[config.mk]
export PLATFORM = asap7
export DESIGN_NAME = cal_sequence_scheduler_flat
export DESIGN_NICKNAME = d
export VERILOG_FILES = /design/src/rtl/cal_sequence_scheduler_if.sv /design/src/rtl/cal_sequence_scheduler.sv /design/src/flat_wrapper.sv
export SDC_FILE = /design/constraint.sdc
export NUM_CORES = 1
export LEC_CHECK = 0
export BUFFER_PORTS_ARGS = -buffer_cell BUFx2_ASAP7_75t_R
export CAP_MARGIN = 20
export CORE_ASPECT_RATIO = 0.75
export CORE_MARGIN = 1.5
export CORE_UTILIZATION = 35
export CORNER = WC
export CTS_BUF_LIST = BUFx16f_ASAP7_75t_R
export DETAILED_ROUTE_END_ITERATION = 7
export PLACE_DENSITY = 0.58
export REMOVE_ABC_BUFFERS = 1
export SYNTH_ARGS = -nofsm -noshare
export SYNTH_HDL_FRONTEND = slang
export SYNTH_SLANG_ARGS = --single-unit
[constraint.sdc]
# times in ps, capacitances in fF
create_clock -name clk -period 1369 [get_ports clk]
set_input_delay 136.9 -clock clk [delete_from_list [all_inputs] [get_ports clk]]
set_output_delay 136.9 -clock clk [all_outputs]
set_load 2 [all_outputs]
[src/rtl/cal_sequence_scheduler_if.sv]
// Frame-strobe and control bundle between the scheduler, the frame pipeline,
// the calibration engine and the cursor mapper.
interface cal_sequence_scheduler_if;
    logic       req_cal;
    logic       abort;
    logic       frame_valid;
    logic       cal_calibrated;
    logic       start_cal;
    logic       cal_valid;
    logic       run_valid;
    logic [2:0] cue;
    logic [2:0] phase;
    logic       busy;
    logic [1:0] fault_code;

    modport master (
        output req_cal, abort, frame_valid, cal_calibrated,
        input  start_cal, cal_valid, run_valid, cue, phase, busy, fault_code
    );

    modport slave (
        input  req_cal, abort, frame_valid, cal_calibrated,
        output start_cal, cal_valid, run_valid, cue, phase, busy, fault_code
    );
endinterface

[src/rtl/cal_sequence_scheduler.sv]
// Four-direction calibration sequencer with settle discard and timeout supervision.
// Optional AUTO_RECAL_EN: recalibrate automatically every RECAL_FRAMES run frames.
module cal_sequence_scheduler #(
    parameter int unsigned CAL_SAMPLES   = 64,
    parameter int unsigned SETTLE_FRAMES = 16,
    parameter int unsigned TIMEOUT_CYC   = 1_000_000,
    parameter int unsigned RECAL_FRAMES  = 65_536
) (
    input logic                     clk,
    input logic                     rst,
    cal_sequence_scheduler_if.slave bus
);
    typedef enum logic [2:0] {
        S_IDLE   = 3'd0,
        S_START  = 3'd1,
        S_SETTLE = 3'd2,
        S_ACQ    = 3'd3,
        S_CHECK  = 3'd4,
        S_RUN    = 3'd5,
        S_FAULT  = 3'd6
    } state_t;

    localparam logic [15:0] SAMP_LAST = 16'(CAL_SAMPLES - 1);
    localparam logic [15:0] SETL_LAST = 16'(SETTLE_FRAMES - 1);
    localparam logic [23:0] TO_LAST   = 24'(TIMEOUT_CYC - 1);
    localparam logic [2:0]  DIR_DOWN  = 3'd4;

    state_t      state_q, state_d;
    logic [2:0]  dir_q, dir_d;
    logic [2:0]  cue_q, cue_d;
    logic [15:0] frm_q, frm_d;
    logic [23:0] to_q, to_d;
    logic [1:0]  sc_q, sc_d;
    logic        restart_q, restart_d;
    logic        start_q, start_d;
    logic [1:0]  fault_q, fault_d;
    logic        busy_q, busy_d;
    logic        go_start;
    logic        timed_out;
    logic        run_v;
    logic        recal_hit;

    assign run_v     = bus.frame_valid && (state_q == S_RUN);
    assign timed_out = !bus.frame_valid && (to_q == TO_LAST);

`ifdef AUTO_RECAL_EN
    localparam logic [31:0] RECAL_LAST = 32'(RECAL_FRAMES - 1);
    logic [31:0] recal_q;

    assign recal_hit = run_v && (recal_q == RECAL_LAST);

    // Held at zero outside RUN, so every entry to RUN starts a fresh count.
    always_ff @(posedge clk or posedge rst) begin
        if (rst)                   recal_q <= '0;
        else if (state_q != S_RUN) recal_q <= '0;
        else if (recal_hit)        recal_q <= '0;
        else if (run_v)            recal_q <= recal_q + 32'd1;
    end
`else
    assign recal_hit = 1'b0 & (RECAL_FRAMES == 0);
`endif

    always_comb begin
        state_d   = state_q;
        dir_d     = dir_q;
        cue_d     = cue_q;
        frm_d     = frm_q;
        sc_d      = sc_q;
        restart_d = restart_q;
        start_d   = 1'b0;
        fault_d   = fault_q;
        go_start  = 1'b0;
        unique case (state_q)
            S_IDLE: begin
                if (bus.req_cal) go_start = 1'b1;
            end
            S_START: begin
                if (bus.abort) begin
                    state_d = S_IDLE;
                end else if (restart_q && sc_q != 2'd2) begin
                    sc_d    = sc_q + 2'd1;
                    start_d = (sc_q == 2'd1);
                end else begin
                    dir_d   = 3'd1;
                    cue_d   = 3'd1;
                    state_d = S_SETTLE;
                end
            end
            S_SETTLE: begin
                if (bus.abort) begin
                    state_d = S_IDLE;
                end else if (SETTLE_FRAMES == 0) begin
                    state_d = S_ACQ;
                end else if (bus.frame_valid) begin
                    if (frm_q == SETL_LAST) state_d = S_ACQ;
                    else frm_d = frm_q + 16'd1;
                end else if (timed_out) begin
                    state_d = S_FAULT;
                    fault_d = 2'd1;
                end
            end
            S_ACQ: begin
                if (bus.abort) begin
                    state_d = S_IDLE;
                end else if (bus.frame_valid) begin
                    if (frm_q != SAMP_LAST) begin
                        frm_d = frm_q + 16'd1;
                    end else if (dir_q < DIR_DOWN) begin
                        dir_d   = dir_q + 3'd1;
                        cue_d   = cue_q + 3'd1;
                        state_d = S_SETTLE;
                    end else begin
                        cue_d   = 3'd0;
                        state_d = S_CHECK;
                    end
                end else if (timed_out) begin
                    state_d = S_FAULT;
                    fault_d = 2'd1;
                end
            end
            S_CHECK: begin
                if (bus.abort) begin
                    state_d = S_IDLE;
                end else if (bus.cal_calibrated) begin
                    state_d = S_RUN;
                end else if (timed_out) begin
                    state_d = S_FAULT;
                    fault_d = 2'd2;
                end
            end
            S_RUN: begin
                if (bus.req_cal || recal_hit) go_start = 1'b1;
            end
            S_FAULT: begin
                if (bus.abort) state_d = S_IDLE;
                else if (bus.req_cal) go_start = 1'b1;
            end
            default: state_d = S_IDLE;
        endcase

        // An engine already reporting calibrated gets a second start pulse.
        if (go_start) begin
            state_d   = S_START;
            start_d   = 1'b1;
            restart_d = bus.cal_calibrated;
            sc_d      = 2'd0;
        end
        if (state_d != state_q) frm_d = '0;
        if (state_d == S_IDLE || state_d == S_FAULT) cue_d = 3'd0;
        if (state_d == S_IDLE) dir_d = 3'd0;
        if (state_q == S_FAULT && state_d != S_FAULT) fault_d = 2'd0;

        if (state_d != state_q || bus.frame_valid) to_d = '0;
        else if (state_q == S_SETTLE || state_q == S_ACQ
                 || state_q == S_CHECK) to_d = to_q + 24'd1;
        else to_d = '0;

        busy_d = (state_d == S_START) || (state_d == S_SETTLE)
              || (state_d == S_ACQ)   || (state_d == S_CHECK);
    end

    always_ff @(posedge clk or posedge rst) begin
        if (rst) begin
            state_q   <= S_IDLE;
            dir_q     <= '0;
            cue_q     <= '0;
            frm_q     <= '0;
            to_q      <= '0;
            sc_q      <= '0;
            restart_q <= 1'b0;
            start_q   <= 1'b0;
            fault_q   <= '0;
            busy_q    <= 1'b0;
        end else begin
            state_q   <= state_d;
            dir_q     <= dir_d;
            cue_q     <= cue_d;
            frm_q     <= frm_d;
            to_q      <= to_d;
            sc_q      <= sc_d;
            restart_q <= restart_d;
            start_q   <= start_d;
            fault_q   <= fault_d;
            busy_q    <= busy_d;
        end
    end

    assign bus.start_cal  = start_q;
    assign bus.cal_valid  = bus.frame_valid && (state_q == S_ACQ);
    assign bus.run_valid  = run_v;
    assign bus.cue        = cue_q;
    assign bus.phase      = state_q;
    assign bus.busy       = busy_q;
    assign bus.fault_code = fault_q;
endmodule

[src/flat_wrapper.sv]
// flat-port wrapper written by rule: the top's interface ports become plain ports
module cal_sequence_scheduler_flat 
#(
    parameter int unsigned CAL_SAMPLES   = 64,
    parameter int unsigned SETTLE_FRAMES = 16,
    parameter int unsigned TIMEOUT_CYC   = 1_000_000,
    parameter int unsigned RECAL_FRAMES  = 65_536
)
  (clk, rst, bus_req_cal, bus_abort, bus_frame_valid, bus_cal_calibrated, bus_start_cal, bus_cal_valid, bus_run_valid, bus_cue, bus_phase, bus_busy, bus_fault_code);
  cal_sequence_scheduler_if bus_i ();
  input logic clk;
  input logic rst;
  input wire logic [$bits(bus_i.req_cal)-1:0] bus_req_cal;
  input wire logic [$bits(bus_i.abort)-1:0] bus_abort;
  input wire logic [$bits(bus_i.frame_valid)-1:0] bus_frame_valid;
  input wire logic [$bits(bus_i.cal_calibrated)-1:0] bus_cal_calibrated;
  output wire logic [$bits(bus_i.start_cal)-1:0] bus_start_cal;
  output wire logic [$bits(bus_i.cal_valid)-1:0] bus_cal_valid;
  output wire logic [$bits(bus_i.run_valid)-1:0] bus_run_valid;
  output wire logic [$bits(bus_i.cue)-1:0] bus_cue;
  output wire logic [$bits(bus_i.phase)-1:0] bus_phase;
  output wire logic [$bits(bus_i.busy)-1:0] bus_busy;
  output wire logic [$bits(bus_i.fault_code)-1:0] bus_fault_code;
  assign bus_i.req_cal = bus_req_cal;
  assign bus_i.abort = bus_abort;
  assign bus_i.frame_valid = bus_frame_valid;
  assign bus_i.cal_calibrated = bus_cal_calibrated;
  assign bus_start_cal = bus_i.start_cal;
  assign bus_cal_valid = bus_i.cal_valid;
  assign bus_run_valid = bus_i.run_valid;
  assign bus_cue = bus_i.cue;
  assign bus_phase = bus_i.phase;
  assign bus_busy = bus_i.busy;
  assign bus_fault_code = bus_i.fault_code;
  cal_sequence_scheduler #(.CAL_SAMPLES(CAL_SAMPLES), .SETTLE_FRAMES(SETTLE_FRAMES), .TIMEOUT_CYC(TIMEOUT_CYC), .RECAL_FRAMES(RECAL_FRAMES)) u_core (.clk(clk), .rst(rst), .bus(bus_i));
endmodule
# --- Word level (Yosys, flattened, before mapping) ---
# Cells that the tools add are included.
# Widths: inputs -> output; s select.
totals:
  register_bits: 56
  input_bits: 6
  output_inout_bits: 12
op_classes:
  addsub: 5
  order_cmp: 1
  n_eq_ne: 42
  mux: 58
  reduce_logical: 28
ops:
  columns: ["operator", "count"]
  rows:
  - ["$mux 16", 7]
  - ["$mux 3", 26]
  - ["$mux 24", 2]
  - ["$ne 3x2->1 const B", 14]
  - ["$pmux 16 s2", 1]
  - ["$add 24x1->24 const B", 1]
  - ["$eq 24x20->1 const B", 1]
  - ["$mux 2", 11]
  - ["$reduce_and 7->1", 3]
  - ["$ne 3x3->1 const B", 6]
  - ["$pmux 3 s6", 1]
  - ["$add 16x1->16 const B", 1]
  - ["$eq 16x4->1 const B", 1]
  - ["$ne 16x6->1 const B", 1]
  - ["$eq 3x3->1 const B", 5]
  - ["$eq 3x2->1 const B", 4]
  - ["$ne 3x1->1 const B", 4]
  - ["$pmux 3 s2", 2]
  - ["$reduce_bool 3->1", 4]
  - ["$logic_or 1x1->1", 7]
  - ["$add 3x1->3 const B", 2]
  - ["$eq 3x1->1 const B", 2]
  - ["$logic_not 3->1", 2]
  - ["$mux 1", 6]
  - ["other kinds (14)", 20]

# --- Depth between registers and ports, before layout ---
# Gate-level depths: netlist (run 1).
depth:
  depth_word: 11
  depth_mapped: 12
  depth_no_buf: 8

# --- Worst setup path after synthesis (run 1) ---
# Ideal clock, no wire load.
synth_path:
  kind: "reg-to-reg"
  startpoint: "register u_core.to_q[0]"
  endpoint: "register u_core.to_q[21]"
  setup_time_ps: 36.0
  t_arrival_ps: 632.0
  required_time_ps: 1333.0
  path_slack_ps: 701.0
  path_stages_with_launch: 11
  path_buffers: 2
  synth_period_minus_slack_ps: 668.0
  path_cell_list: "DFFASRHQNx1 OR5x2 OR4x2 OR2x2 BUFx6f OR4x1 BUFx6f OR3x2 OR3x1 NAND2x1 AND4x2"
synth_between:
  elab_chain_len: 10
  elab_cells_between_ends: 16
  cone_classes: "add/sub (1); eq/ne (2); mux (11); reduce/logical (2)"
synth_rtl:
  columns: ["element", "line", "text"]
  rows:
  - ["start, declared", "cal_sequence_scheduler.sv:32", "logic [23:0] to_q, to_d;"]
  - ["start signal, assigned", "cal_sequence_scheduler.sv:179", "to_q <= to_d;"]
  - ["$eq 24x20->1", "cal_sequence_scheduler.sv:44", "assign timed_out = !bus.frame_valid && (to_q == TO_LAST);"]
  - ["$logic_and 1x1->1", "cal_sequence_scheduler.sv:44", null]
  - ["$mux 3", "cal_sequence_scheduler.sv:97, cal_sequence_scheduler.sv:116, cal_sequence_scheduler.sv:126", null]
  - ["$mux 3, on equally long branches", "cal_sequence_scheduler.sv:94, cal_sequence_scheduler.sv:105, cal_sequence_scheduler.sv:124", null]
  - ["$mux 3, on equally long branches", "cal_sequence_scheduler.sv:90, cal_sequence_scheduler.sv:103, cal_sequence_scheduler.sv:122", null]
  - ["$pmux 3 s6", "cal_sequence_scheduler.sv:73", "unique case (state_q)"]
  - ["$mux 3", "cal_sequence_scheduler.sv:142", "if (go_start) begin"]
  - ["$ne 3x3->1", "cal_sequence_scheduler.sv:153", "if (state_d != state_q || bus.frame_valid) to_d = '0;"]
  - ["$logic_or 1x1->1", "cal_sequence_scheduler.sv:153", null]
  - ["$mux 24 (*)", "cal_sequence_scheduler.sv:153", null]
  - ["net u_core.to_d[21]", "cal_sequence_scheduler.sv:32", null]
# The timed path passes the listed nets; every way through them passes the cells marked *.
# A chain may end at the register's enable or synchronous reset.

# --- Final worst setup path (run 1) ---
layout_path:
  startpoint: "register u_core.state_q[0], in the netlist u_core.bus.phase[0]"
  endpoint: "register u_core.to_q[21]"
layout_between:
  elab_chain_len: 8
  elab_cells_between_ends: 29
  cone_classes: "eq/ne (7); mux (17); reduce/logical (5)"
layout_rtl:
  columns: ["element", "line", "text"]
  rows:
  - ["start, declared", "cal_sequence_scheduler.sv:28", "state_t state_q, state_d;"]
  - ["start signal, assigned", "cal_sequence_scheduler.sv:175", "state_q <= state_d;"]
  - ["$mux 3, on equally long branches", null, null]
  - ["$mux 3, on equally long branches", "cal_sequence_scheduler.sv:94, cal_sequence_scheduler.sv:105, cal_sequence_scheduler.sv:124", null]
  - ["$mux 3, on equally long branches", "cal_sequence_scheduler.sv:90, cal_sequence_scheduler.sv:103, cal_sequence_scheduler.sv:122", null]
  - ["$pmux 3 s6", "cal_sequence_scheduler.sv:73", null]
  - ["$mux 3", "cal_sequence_scheduler.sv:142", null]
  - ["$ne 3x3->1", "cal_sequence_scheduler.sv:153", null]
  - ["$logic_or 1x1->1", "cal_sequence_scheduler.sv:153", null]
  - ["$mux 24 (*)", "cal_sequence_scheduler.sv:153", null]
  - ["net u_core.to_d[21]", "cal_sequence_scheduler.sv:32", null]
# Marked as above.

==> results of run 1 <==
## worst max-delay path: cells and delay by family (launching register included)
kind                   cells  cell delay (ps)
flip-flops                 1              153
AO/OA/AOI/OAI              4              330
AND/OR/NAND/NOR            2              150
buffers and inverters      1               83
## cells in the mapped netlist (3+ instances only)
library cell  number
NOR2x1             7
AND3x1            31
AND4x1            20
OA21x2             3
XOR2x2            12
DFFASRHQNx1       56
AND5x1             5
OA211x2            6
OR4x1              8
AOI21x1            6
AND2x2            19
AO21x1            14
AND4x2             7
XNOR2x2            8
BUFx2             12
OAI21x1           14
OR3x1             19
INVx1             35
NAND2x1           19
OR2x2             11
## final timing paths
check,from,end,slack [ps],cells past startpoint
setup / recovery,u_core.bus.phase[0],u_core.to_q[21],614,7
hold / removal,u_core.restart_q,u_core.restart_q,104,2
setup reg to reg,u_core.bus.phase[0],u_core.to_q[21],614,7
hold reg to reg,u_core.restart_q,u_core.restart_q,104,2
max in group asynchronous,rst,u_core.to_q[9],1041,3
min in group asynchronous,rst,u_core.to_q[22],141,2
## per-layer routing
layer  global-route usage (%)  vias up  share of wire (%)
M6                          0        0                  0
M5                      0.920        0                1.9
M1                          -     1266                  -
M3                       9.07      139                 46
M2                       13.0     1898                 46
M4                       1.38       19                6.1
M7                          0        -                  0
## cell type report
cell class | instances | area (um^2) | share of cell area [%]
tie | 56 | 2.45 | 4.45
inverter | 35 | 1.55 | 2.81
multi-input combinational | 230 | 24.5 | 44.6
timing repair buffer | 18 | 1.31 | 2.38
sequential | 56 | 21.2 | 38.5
clock inverter | 3 | 0.233 | 0.424
tap | 74 | 2.16 | 3.92
clock buffer | 5 | 1.60 | 2.91
## flip-flops by register name, indices dropped and copies added, names as in the netlist
name and cells:
u_core.sc_q 2, u_core.dir_q 3, u_core.to_q 24, u_core.restart_q 1
u_core.bus.cue 3, u_core.bus.start_cal 1, u_core.frm_q 16, u_core.bus.fault_code 2
u_core.bus.busy 1, u_core.bus.phase 3
## kinds of logic (layout without fill, tap and decap cells)
family,Yosys count,in the layout,synth area share (%)
and+or+nand+nor,154,154,29.9
other,1,56,0.0898
xor gates and xnor gates,20,20,6.59
buffers and inverters,51,61,5.90
AOI/OAI and AO/OA,56,56,13.9
DFF,56,56,43.6
## where the power goes
part           switching [W]  total (W)  internal, W
sequential        0.00000329  0.0000298    0.0000264
combinational      0.0000216  0.0000338    0.0000117
clock              0.0000145  0.0000351    0.0000205
## placed cells by master, fill, tap and decap left out, drive strengths merged
| master | synthesis | routed |
|---|---|---|
| AND2 | 19 | 19 |
| AND3 | 31 | 31 |
| AND4 | 27 | 27 |
| AND5 | 5 | 5 |
| AO21 | 14 | 14 |
| AO211 | 1 | 1 |
| AO221 | 2 | 2 |
| AO31 | 1 | 1 |
| AO32 | 2 | 2 |
| AOI21 | 6 | 6 |
| AOI22 | 2 | 2 |
| AOI221 | 2 | 2 |
| BUF | 16 | 23 |
| DFFASRHQN | 56 | 56 |
| INV | 35 | 38 |
| NAND2 | 19 | 19 |
| NAND3 | 1 | 1 |
| NOR2 | 7 | 7 |
| NOR3 | 1 | 1 |
| OA21 | 3 | 3 |
| OA211 | 6 | 6 |
| OA221 | 1 | 1 |
| OA33 | 1 | 1 |
| OAI21 | 14 | 14 |
| OAI22 | 1 | 1 |
| OR2 | 12 | 12 |
| OR3 | 20 | 20 |
| OR4 | 9 | 9 |
| OR5 | 3 | 3 |
| TIEHI | 1 | 56 |
| XNOR2 | 8 | 8 |
| XOR2 | 12 | 12 |
## metrics by stage
step           instances  hold slack, ps  utilization (%)  instance area, um^2
3_5_place_dp         469             103             39.3                 53.2
3_3_place_gp         469             104             39.3                 53.2
4_1_cts              477             104             40.7                 55.1
6_report             477             104             40.7                 55.1
5_1_grt              477             108             40.7                 55.1
2_1_floorplan        377            99.7                -                 49.7
==> summary.md, run 1 <==
| Metric | Value |
|---|---|
| Worst Setup Path Type | register to register |
| Area share of the largest cell type after synthesis | 43.6% |
| # rows | 37 |
| CP peak stage delay | 153 ps |
| # port buffers | 17 |
| Synthesis-to-layout area growth | 13.1% |
| Yosys top cell by area | DFFASRHQNx1 |
| Period minus WS final | 755 ps |
| Fin nets | 408 |
| Die height | 13.2 um |
| Max-slew violation count | 0 |
| Slew @ Worst Pin | 253 ps |
| Setup_tns | 0 ps |
| GRT overflow | 0 |
| Clk buf depth | 2 |
| CP Data Arrival Time | 782 ps |
| Vias in the first global route | 3012 |
| TritonCTS Buffers | 5 |
| Top area cells in the synthesized netlist | DFFASRHQNx1 (44%), AND3x1 (5.6%), AND4x1 (4.2%) |
| Max cap viols | 0 |
| Detailed-route DRC error count | 0 |
| Cell Area, Synth | 48.7 um^2 |
| Sequential fraction of the synthesis area | 43.6% |
| Clock Tree Root | BUFx16f |
| Setup WS post-layout | 614 ps |
| Ant diodes | 0 |
| CP startpoint kind | register |
| GRT Total Usage | 4.98% |
| Max Fclk | 1.32 GHz |
| Post-DP HPWL | 650 um |
| Distinct cell type count after synthesis | 39 |
| H-tree Lvls | 2 |
| DIE AREA | 220 um^2 |
| Largest net degree at the start of global routing | 41 |
| Initial Util | 36.0% |
| Antenna Violating Nets Remaining | 0 |
| Clk Latency, worst-skew pair | 58 ps |
| Io pins | 18 |
| Critical path capture point type | register |
| Synth Area per Inst | 0.144 um^2 |
| Routability cong. | 0.549 |
| Vias | 3322 |
| M2 WL | 425 um |
| CORE AREA | 135 um^2 |
| DR WL M4 | 56 um |
| Clk sinks | 56 |
| Drt via density | 6.96 |
| DR WL M3 | 417 um |
| Final total power | 0.0000987 W |
| Hold Path Class | register to register |
| Status | complete, no violations |
| Final setup fails | 0 |
| Iter 0 DRT Violations | 81 |
| Synth warn | 1 |
| Wire length per cell | 1.92 um |
| RSZ-0062 raised after global routing | no |
| Worst vdd ir | 801 uV |
| Fillers | 689 |
| Synth Flop Type | DFFASRHQNx1 |
| Post-CTS Setup Bufs | 0 |
| CTS clk-pin slew, worst paths | 19 ps |
| CP max-delay cell | DFFASRHQNx1 |
| CTS tree | built |
| CP max FO | 40 |
| Worst-path cell chain | INVx1 -> OR3x1 -> AO221x1 -> OA211x2 -> AOI21x1 -> OA221x2 -> AND4x2 |
| Post-placement setup slack | 620 ps |
| Die width | 16.6 um |
| First-pass GRT wire length | 1470 um |
| Slew HR | 20.9% |
| Layout Skew | 4.21 ps |
| PwrDens | 1790 nW/um^2 |
| Flops & latches, synth | 56 |
| Layout cell share with drive strength beyond 1 | 24.8% |
| Asr flop ratio synth | 100% |
| Final WL | 916 um |
| CP required | 1397 ps |
| Detailed Routing Iterations Pass 1 | 4 |
| Pleak | 584 nW |
| Period utilization | 55.1% |
| Synthesized instance count | 338 |
| # hold bufs at CTS | 0 |
| Final Hold Fails | 0 |
| Post_cts resized | 0 |
No activity file was read; power rests on OpenSTA's default activity.
==> run 2, diff against run 1 <==
- PLACE_DENSITY: 0.58 -> 0.59
- clock period: 1369 -> 680 ps (I/O delays scaled with it)
==> summary.md, run 2 (same netlist as run 1, synthesis figures left out) <==
| Metric | Value |
|---|---|
| Detailed-route DRC error count | 0 |
| Vias | 3345 |
| Reg power frac | 28.4% |
| Max cap viols | 0 |
| Hold Crit Depth | 2 |
| CP Data Arrival Time | 677 ps |
| CP max FO | 40 |
| Max FFs per register | 24 |
| Final total power | 0.000202 W |
| # hold bufs at CTS | 0 |
| GRT overflow | 0 |
| Period minus WS final | 652 ps |
| Slew HR | 18.7% |
| Wire length per cell | 1.87 um |
| CTS tree | built |
| Worst R2R Setup Slack | 28 ps |
| RSZ-0062 raised after global routing | no |
| Worst Hold Endpoint | u_core.restart_q |
| Detailed Routing Iterations Pass 1 | 3 |
| Clk sinks | 56 |
| H-tree Lvls | 2 |
| Final instance area | 55.8 um^2 |
| CORE AREA | 135 um^2 |
| Status | complete, no violations |
| Worst vdd ir | 2210 uV |
| Max-slew violation count | 0 |
| Pleak | 598 nW |
| Routability cong. | 0.538 |
| Vias in the first global route | 3015 |
| HP Start | bus_cal_calibrated |
| DIE AREA | 220 um^2 |
| Post_cts resized | 0 |
| Post-DP HPWL | 655 um |
| Fin nets | 417 |
| Synthesis-to-layout area growth | 14.6% |
| Critical path capture point type | register |
| CTS clk-pin slew, worst paths | 20 ps |
| Ant diodes | 0 |
| Clock Tree Root | BUFx16f |
| RR Endpoint | u_core.to_q[18] |
| Clock power frac | 34.7% |
| TritonCTS Buffers | 5 |
| Post-CTS Setup Bufs | 0 |
| Hold Path Class | input pin to register |
| Final WL | 908 um |
| Clk buf depth | 2 |
| Hold Slack | 47.9 ps |
| Layout Skew | 4.67 ps |
| GRT Total Usage | 5.07% |
| Top flop regs | u_core.to_q x24, u_core.frm_q x16 |
| First-pass GRT wire length | 1500 um |
| Final Hold Fails | 0 |
| Commonest cells after routing, fill and taps aside | DFFASRHQNx1 (56), TIEHIx1 (56), INVx1 (35), AND3x1 (31), BUFx2 (26) |
| Antenna Violating Nets Remaining | 0 |
| CP required | 705 ps |
| Switch share | 39.4% |
| Slew @ Worst Pin | 260 ps |
| Reg2Reg Launch Point | u_core.to_q[3] |
| Die height | 13.2 um |
| Fillers | 686 |
| P_int | 0.000122 W |
| Cell Area, Placed | 54.0 um^2 |
| Biggest register | u_core.to_q |
| Largest net degree at the start of global routing | 41 |
| PwrDens | 3620 nW/um^2 |
| Gate power share | 36.9% |
| Period utilization | 95.8% |
| # port buffers | 17 |
| Drt via density | 6.88 |
| Crit. Startpoint | u_core.to_q[3] |
| P_sw | 0.0000795 W |
| Die width | 16.6 um |
| Worst R2R Path Depth | 9 |
| Max Fclk | 1.53 GHz |
| Clk Latency, worst-skew pair | 59 ps |
| Layout cell share with drive strength beyond 1 | 26.5% |
| Initial Util | 36.0% |
| Iter 0 DRT Violations | 76 |
| Worst Setup Path Type | register to register |
| # rows | 37 |
| Io pins | 18 |
| Final setup fails | 0 |
| CP startpoint kind | register |
run 2: area by class of cell:
class	count	area, um^2	area share (%)
Multi-Input combinational cell	230	24.5	44.0
Sequential cell	56	21.2	38.0
Tie cell	56	2.45	4.39
Tap cell	74	2.16	3.87
Timing Repair Buffer	27	2.04	3.66
Clock buffer	5	1.60	2.87
Inverter	35	1.55	2.77
Clock inverter	3	0.233	0.418
run 2: worst max-delay path by stage:
stage | endpoint | slack (ps) | cells past startpoint
2_1_floorplan | u_core.to_q[18] | -2 | 7
3_3_place_gp | u_core.to_q[18] | 48 | 9
3_5_place_dp | u_core.to_q[18] | 38 | 9
4_1_cts | u_core.to_q[18] | 35 | 9
5_1_grt | u_core.to_q[18] | 9 | 9
6_report | u_core.to_q[18] | 28 | 9
run 2: metal layers:
layer	track usage [%]	up-vias	wire length, um
M7	0	-	0
M6	0	0	0
M5	1.05	0	16
M4	1.39	18	60
M3	9.18	136	417
M2	13.2	1907	413
M1	-	1284	-
run 2: critical path, cell delays in order (launching register included):
cell         delay [ps]
DFFASRHQNx1         104
OR5x2               105
NOR2x1               41
AND5x1               71
AO21x1               30
AO221x1              60
AND3x1               46
OA221x2              35
BUFx6f               49
AND4x2               66
run 2: metrics by stage:
stage | worst slack (ps) | setup TNS [ps] | utilization (%) | instances
after floorplan | -1.54 | -8.97 | - | 377
final | 28.4 | 0 | 41.2 | 486
after global routing | 9.05 | 0 | 41.2 | 486
after CTS | 35.3 | 0 | 41.2 | 486
after global placement | 47.8 | 0 | 39.9 | 478
after detailed placement | 37.8 | 0 | 39.9 | 478
run 2: power groups by stage:
stage	clock network [W]	registers, W	logic (W)
CTS	0.0000714	0.0000576	0.0000751
global route	0.0000736	0.0000579	0.0000789
floorplan	0	0.0000599	0.0000547
detailed placement	0	0.0000584	0.0000749
global placement	0	0.0000583	0.0000747
finish	0.0000701	0.0000575	0.0000745
